File: src/rtl/byte_striping_pkg.sv
// ---------------------------------------------------------------------------
// byte_striping_pkg
//   Definitions shared by the 2-lane byte striper and its receive-side
//   unstriper:
//     DATA_W_DEF  default lane / stream word width
//     ERR_CNT_W   width of the lane-order violation counter
//     state_e     lock FSM encoding (IDLE = 0, ACTIVE = 1)
//     sat_inc     saturating increment for the error counter
// ---------------------------------------------------------------------------
package byte_striping_pkg;

  localparam int DATA_W_DEF = 32;
  localparam int ERR_CNT_W  = 8;

  typedef enum logic {
    IDLE   = 1'b0,
    ACTIVE = 1'b1
  } state_e;

  // Counter increment that holds at all-ones instead of wrapping.
  function automatic logic [ERR_CNT_W-1:0] sat_inc(input logic [ERR_CNT_W-1:0] cnt);
    return (&cnt) ? cnt : cnt + 1'b1;
  endfunction

endpackage : byte_striping_pkg

File: src/rtl/lane_capture.sv
// ---------------------------------------------------------------------------
// lane_capture
//   One lane's capture register: holds a word and its valid flag.
//   Ports:
//     clk_2f   in  clock, all logic on posedge
//     reset    in  synchronous, active-high
//     load     in  capture d_valid/d_word on this edge
//     clr      in  synchronous clear (lower priority than reset, higher than load)
//     d_valid  in  lane valid
//     d_word   in  lane word
//     q_valid  out captured valid
//     q_word   out captured word
// ---------------------------------------------------------------------------
module lane_capture #(
  parameter int DATA_W = 32
) (
  input  logic              clk_2f,
  input  logic              reset,
  input  logic              load,
  input  logic              clr,
  input  logic              d_valid,
  input  logic [DATA_W-1:0] d_word,
  output logic              q_valid,
  output logic [DATA_W-1:0] q_word
);

  // NOTE: registered state is always assigned with <= so every flop samples
  // the pre-edge value of its inputs, independent of block ordering.
  always_ff @(posedge clk_2f) begin
    if (reset || clr) begin
      q_valid <= 1'b0;
      q_word  <= '0;
    end else if (load) begin
      q_valid <= d_valid;
      q_word  <= d_word;
    end
  end

endmodule : lane_capture

File: src/rtl/byte_unstriping.sv
// ---------------------------------------------------------------------------
// byte_unstriping
//   Merges the two striped lanes back into one DATA_W stream at clk_2f,
//   emitting the lane_0 word and then the lane_1 word of each capture.
//   Each lane presents one word per two clk_2f cycles. The first valid_0
//   seen in IDLE fixes the capture phase; it is only re-acquired after the
//   stream has been empty for IDLE_TIMEOUT capture slots (or on reset).
//
//   Parameters:
//     DATA_W        lane and output word width
//     IDLE_TIMEOUT  consecutive empty capture slots before unlocking (>= 1)
//   Ports:
//     clk_2f     in   clock, all logic on posedge
//     reset      in   synchronous, active-high
//     valid_0    in   lane_0 word valid
//     lane_0     in   lane_0 word (even stream positions)
//     valid_1    in   lane_1 word valid
//     lane_1     in   lane_1 word (odd stream positions)
//     valid_out  out  data_out valid (registered)
//     data_out   out  merged stream word, zero when not valid (registered)
//     err_cnt    out  saturating count of lane_1-without-lane_0 captures
//
//   Build option BYTE_UNSTRIPE_ERR_EN: enables the err_cnt counter.
//   Without it err_cnt is constant zero.
// ---------------------------------------------------------------------------
module byte_unstriping
  import byte_striping_pkg::*;
#(
  parameter int DATA_W       = DATA_W_DEF,
  parameter int IDLE_TIMEOUT = 4
) (
  input  logic                 clk_2f,
  input  logic                 reset,
  input  logic                 valid_0,
  input  logic [DATA_W-1:0]    lane_0,
  input  logic                 valid_1,
  input  logic [DATA_W-1:0]    lane_1,
  output logic                 valid_out,
  output logic [DATA_W-1:0]    data_out,
  output logic [ERR_CNT_W-1:0] err_cnt
);

  localparam int TCNT_W = $clog2(IDLE_TIMEOUT + 1);

  state_e              state;
  logic                phase;
  logic [TCNT_W-1:0]   tcnt;

  logic                cap_v0, cap_v1;
  logic [DATA_W-1:0]   cap0, cap1;

  logic lock_edge;     // IDLE edge that acquires the capture phase
  logic cap_edge;      // ACTIVE phase-0 edge: emit lane_1, capture new pair
  logic load;
  logic clr;
  logic empty_slot;
  logic violation;

  assign lock_edge  = (state == IDLE) && valid_0;
  assign cap_edge   = (state == ACTIVE) && !phase;
  assign load       = lock_edge || cap_edge;
  // Keep the capture registers clean while waiting for lock.
  assign clr        = (state == IDLE) && !valid_0;
  assign empty_slot = !valid_0 && !valid_1;
  // In IDLE every edge is a candidate capture slot.
  assign violation  = valid_1 && !valid_0 && ((state == IDLE) || cap_edge);

  lane_capture #(.DATA_W(DATA_W)) u_cap_0 (
    .clk_2f  (clk_2f),
    .reset   (reset),
    .load    (load),
    .clr     (clr),
    .d_valid (valid_0),
    .d_word  (lane_0),
    .q_valid (cap_v0),
    .q_word  (cap0)
  );

  lane_capture #(.DATA_W(DATA_W)) u_cap_1 (
    .clk_2f  (clk_2f),
    .reset   (reset),
    .load    (load),
    .clr     (clr),
    .d_valid (valid_1),
    .d_word  (lane_1),
    .q_valid (cap_v1),
    .q_word  (cap1)
  );

  // NOTE: every control and output register has an explicit reset value so
  // a reset mid-stream leaves no stale word that could leak out afterwards.
  always_ff @(posedge clk_2f) begin
    if (reset) begin
      state     <= IDLE;
      phase     <= 1'b0;
      tcnt      <= '0;
      valid_out <= 1'b0;
      data_out  <= '0;
    end else begin
      case (state)
        IDLE: begin
          valid_out <= 1'b0;
          data_out  <= '0;
          tcnt      <= '0;
          if (valid_0) begin
            state <= ACTIVE;
            phase <= 1'b1;
          end
        end

        ACTIVE: begin
          if (phase) begin
            valid_out <= cap_v0;
            data_out  <= cap_v0 ? cap0 : '0;
            phase     <= 1'b0;
          end else begin
            // The lane_1 word goes out even on the edge that times out,
            // so nothing already captured is dropped.
            valid_out <= cap_v1;
            data_out  <= cap_v1 ? cap1 : '0;
            phase     <= 1'b1;
            if (empty_slot) begin
              if (tcnt == TCNT_W'(IDLE_TIMEOUT - 1)) begin
                state <= IDLE;
                phase <= 1'b0;
                tcnt  <= '0;
              end else begin
                tcnt <= tcnt + 1'b1;
              end
            end else begin
              tcnt <= '0;
            end
          end
        end

        default: begin
          state <= IDLE;
          phase <= 1'b0;
        end
      endcase
    end
  end

`ifdef BYTE_UNSTRIPE_ERR_EN
  always_ff @(posedge clk_2f) begin
    if (reset) begin
      err_cnt <= '0;
    end else if (violation) begin
      err_cnt <= sat_inc(err_cnt);
    end
  end
`else
  assign err_cnt = '0;
  logic unused_err;
  assign unused_err = violation;
`endif

endmodule : byte_unstriping
File: config.mk
export PLATFORM = ihp-sg13g2
export DESIGN_NAME = byte_unstriping
export DESIGN_NICKNAME = d
export VERILOG_FILES = /design/src/rtl/byte_striping_pkg.sv /design/src/rtl/lane_capture.sv /design/src/rtl/byte_unstriping.sv
export SDC_FILE = /design/constraint.sdc
export NUM_CORES = 1
export LEC_CHECK = 0
export ABC_AREA = 0
export BUFFER_PORTS_ARGS = -buffer_cell sg13g2_buf_1
export CELL_PAD_IN_SITES_DETAIL_PLACEMENT = 2
export CELL_PAD_IN_SITES_GLOBAL_PLACEMENT = 2
export CORE_ASPECT_RATIO = 1.25
export CORE_MARGIN = 20
export CORE_UTILIZATION = 30
export DETAILED_ROUTE_END_ITERATION = 6
export GPL_TIMING_DRIVEN = 0
export HOLD_SLACK_MARGIN = 0.12
export MAX_ROUTING_LAYER = Metal4
export PLACE_DENSITY = 0.82
export SLEW_MARGIN = 20
export SYNTH_ARGS = -nofsm -noshare
export SYNTH_HDL_FRONTEND = slang
export SYNTH_SLANG_ARGS = --single-unit
File: constraint.sdc
create_clock -name clk_2f -period 1 [get_ports clk_2f]
set_input_delay 0.2 -clock clk_2f [delete_from_list [all_inputs] [get_ports clk_2f]]
set_output_delay 0.2 -clock clk_2f [all_outputs]
set_load 0.01 [all_outputs]
==> qor.yml <==
place:
  place_congestion: 0.644
  placed_area_mm2: 0.00962
  pre_cts_ws_ns: -0.541
  dp_cells: 679
  port_buffers: 100
  dpl.hpwl_mm: 16.9
routing:
  metal3_length_mm: 9.62
  num_vias: 4347
  drt-metal2-wl_mm: 16.3
  wire_per_inst_um: 34.1
  metal4_length_um: 908
  drt-initial-drc-count: 234
  top_layer_used: "Metal4"
  antenna_left: 0
  first_pass_iters: 4
  totalWireLength_mm: 26.9
  via_per_inst: 5.52
  drc: 0
setup_path:
  path_cells: "nand2_2 -> o21ai_1 -> buf_8 -> buf_16 -> buf_8 -> buf_16 -> nor2_1 -> nor3_1"
  reg2reg_depth: 8
  r2r_start: "state$_SDFF_PP0_"
  critPathTopFamily: "buffers and inverters"
  crit_fanout: 8
  crit_type: "reg2reg"
  critPathRequiredTime_ns: 1.16
  crit_arrival_ns: 1.27
  r2r-end: "u_cap_0.q_word[7]$_SDFFE_PP0P_"
  cpPeakStageDelay_ns: 0.22
  rrSetupSlack_ns: -0.11
  critical_path_buf_inv_count: 4
  start_kind: "register"
  critPathSlowestCell: "dfrbpq_2"
  endpoint_kind: "register"
synth:
  syn_inst: 439
  syn_area_per_cell_um2: 18.0
  yosys.area.top_type: "dfrbpq_1"
  ys_ff_latch: 104
  synth_warnings: 1
  yosysUniqueCellTypes: 18
  synthesis.area_mm2: 0.00788
  synthTopCellsByArea: "dfrbpq_1 65%, nor2_1 15%, nor3_1 7.9%"
  synth.top_cell.area_share_pct: 64.7
  ys_seq_area_share_pct: 64.7
status:
  status: "finished, violations left"
  failed_checks: "fanout limit, setup timing"
cts:
  clockBufferDepth: 2
  root_buffer: "buf_8"
  numClockSinks: 104
  tritoncts: "built"
  numCtsBuffers: 17
  clk_latency_ns: 0.31
  path_clk_slew_ns: 0.03
  htree_levels: 4
floorplanning:
  start_util_pct: 30.7
  nWellTaps: 0
  core_mm2: 0.0257
  dieArea_mm2: 0.0409
  io_pins: 109
  fp.dieH_um: 221
  placementRows: 47
  die_x_um: 185
timing:
  hold_violations: 0
  period_needed_ns: 1.11
  maxSlewViolCount: 0
  clock.fmax_mhz: 900
  final.setup.worst_slack_ns: -0.112
  period_share_pct: 111
  finClkSkew_ns: 0.00652
  tns_ns: -1.28
  finalSetupViolCount: 41
  hold_ws_ns: 0.128
  rsz0062_at_grt: "true"
  tightest_slew_ns: 0.218
  drv_fanout: 1
  maxSlewHeadroom_pct: 91.3
power_and_ir_drop:
  power_leakage_nw: 904
  total_power_mw: 10.9
  powerDensity_mw_per_mm2: 868
  peakVddDrop_mv: 19.6
global_route:
  grt_overflow: 0
  grt_pass1_wl_mm: 35.3
  grt_max_degree: 17
  grt_pass1_vias: 4508
  grt_antenna_before_repair: 0
  gr-usage-all-layers_pct: 11.0
worst_hold_path:
  hp-start: "reset"
  whs_endpoint: "tcnt[2]$_SDFFE_PP0P_"
  min_path_type: "in2reg"
  hold_depth: 2
cells_and_area:
  final_nets: 850
  area.growth.synth_to_final_pct: 58.8
  drive_gt1_share_pct: 17.1
  stdcell_area_mm2: 0.0125
  final_util_pct: 48.8
  final_cells: 788
  diodes: 0
flow_run:
  cap_violations: 0
[cell usage after synthesis]
master	instances
buf_1	22
a22oi_1	33
o21ai_1	3
inv_1	3
nand2_1	5
buf_4	4
nor4_1	1
nor2_1	167
buf_2	13
tielo	1
tiehi	1
nor3_1	69
dfrbpq_1	104
nand2_2	1
buf_8	2
and2_1	4
nor2b_1	2
a21oi_1	4
[layout by cell type (no fill, tap or decap), drive strengths merged]
| cell type | Yosys | layout |
|---|---|---|
| tielo | 1 | 8 |
| a22oi | 33 | 33 |
| buf | 41 | 206 |
| inv | 3 | 11 |
| dfrbpq | 104 | 104 |
| and2 | 4 | 4 |
| dlygate4sd3 | 0 | 66 |
| nand2 | 6 | 6 |
| nor2 | 167 | 167 |
| nor2b | 2 | 2 |
| nor4 | 1 | 1 |
| o21ai | 3 | 3 |
| tiehi | 1 | 104 |
| a21oi | 4 | 4 |
| nor3 | 69 | 69 |
[power breakdown]
group	internal (mW)	switching (mW)
clock	2.42	1.34
combinational	0.558	0.561
sequential	5.89	0.0888
total	8.87	1.99
[worst max path at each step]
stage,startpoint,end,slack (ns),cells after the start
CTS,state$_SDFF_PP0_,u_cap_0.q_word[16]$_SDFFE_PP0P_,-0.007,7
finish,state$_SDFF_PP0_,u_cap_0.q_word[7]$_SDFFE_PP0P_,-0.11,8
global placement,reset,data_out[16]$_SDFF_PP0_,-0.08,5
floorplan,state$_SDFF_PP0_,u_cap_1.q_word[16]$_SDFFE_PP0P_,0.17,6
detailed placement,valid_0,u_cap_0.q_word[9]$_SDFFE_PP0P_,-0.54,8
global route,state$_SDFF_PP0_,u_cap_0.q_word[7]$_SDFFE_PP0P_,-0.16,8
[state kept, by name, summed over array words and instances (netlist names)]
signal           cells
u_cap_0.q_word      32
data_out            32
u_cap_0.q_valid      1
u_cap_1.q_word      32
state                1
phase                1
valid_out            1
u_cap_1.q_valid      1
tcnt                 3
[cell families (layout without fill, tap and decap cells)]
group | count (synthesis) | count (layout) | share of synthesized area, %
compound gates | 40 | 40 | 5.35
buf+inv | 44 | 283 | 5.07
other cells | 2 | 112 | 0.184
flops | 104 | 104 | 64.7
simple gates | 249 | 249 | 24.8
[worst register-to-register path, delay by kind of cell, from the launching register on]
| family | cells | stage delay [ns] |
|---|---|---|
| buffers and inverters | 4 | 0.38 |
| and+or+nand+nor | 3 | 0.26 |
| DFF | 1 | 0.22 |
| AOI/OAI and AO/OA | 1 | 0.12 |
[per-layer routing]
metal   global-route usage [%]  vias up
Metal1                       -     2113
Metal2                    23.3     2141
Metal3                    9.85       93
Metal4                   0.287        0
Metal5                       -        -
[final cells by class]
cell class              instances  area [um^2]
multi-input cells             289         2710
repair buffers                216         2600
clock inverters                 8         43.5
flip-flops and latches        104         5100
tie cells                     112          813
fillers                      1586        13200
plain buffers                  39          486
inverters                       3         16.3
clock buffers                  17          749
[what timing repair did]
| action | 4_1_cts | 5_1_grt |
|---|---|---|
| gates resized for setup | 57 | 97 |
| setup endpoints to repair | 89 | 87 |
| hold endpoints to repair | 62 | 3 |
| pin swaps | 3 | 8 |
| hold buffers | 62 | 4 |
| setup buffers | 7 | 13 |
(Power assumes the default switching activity.)
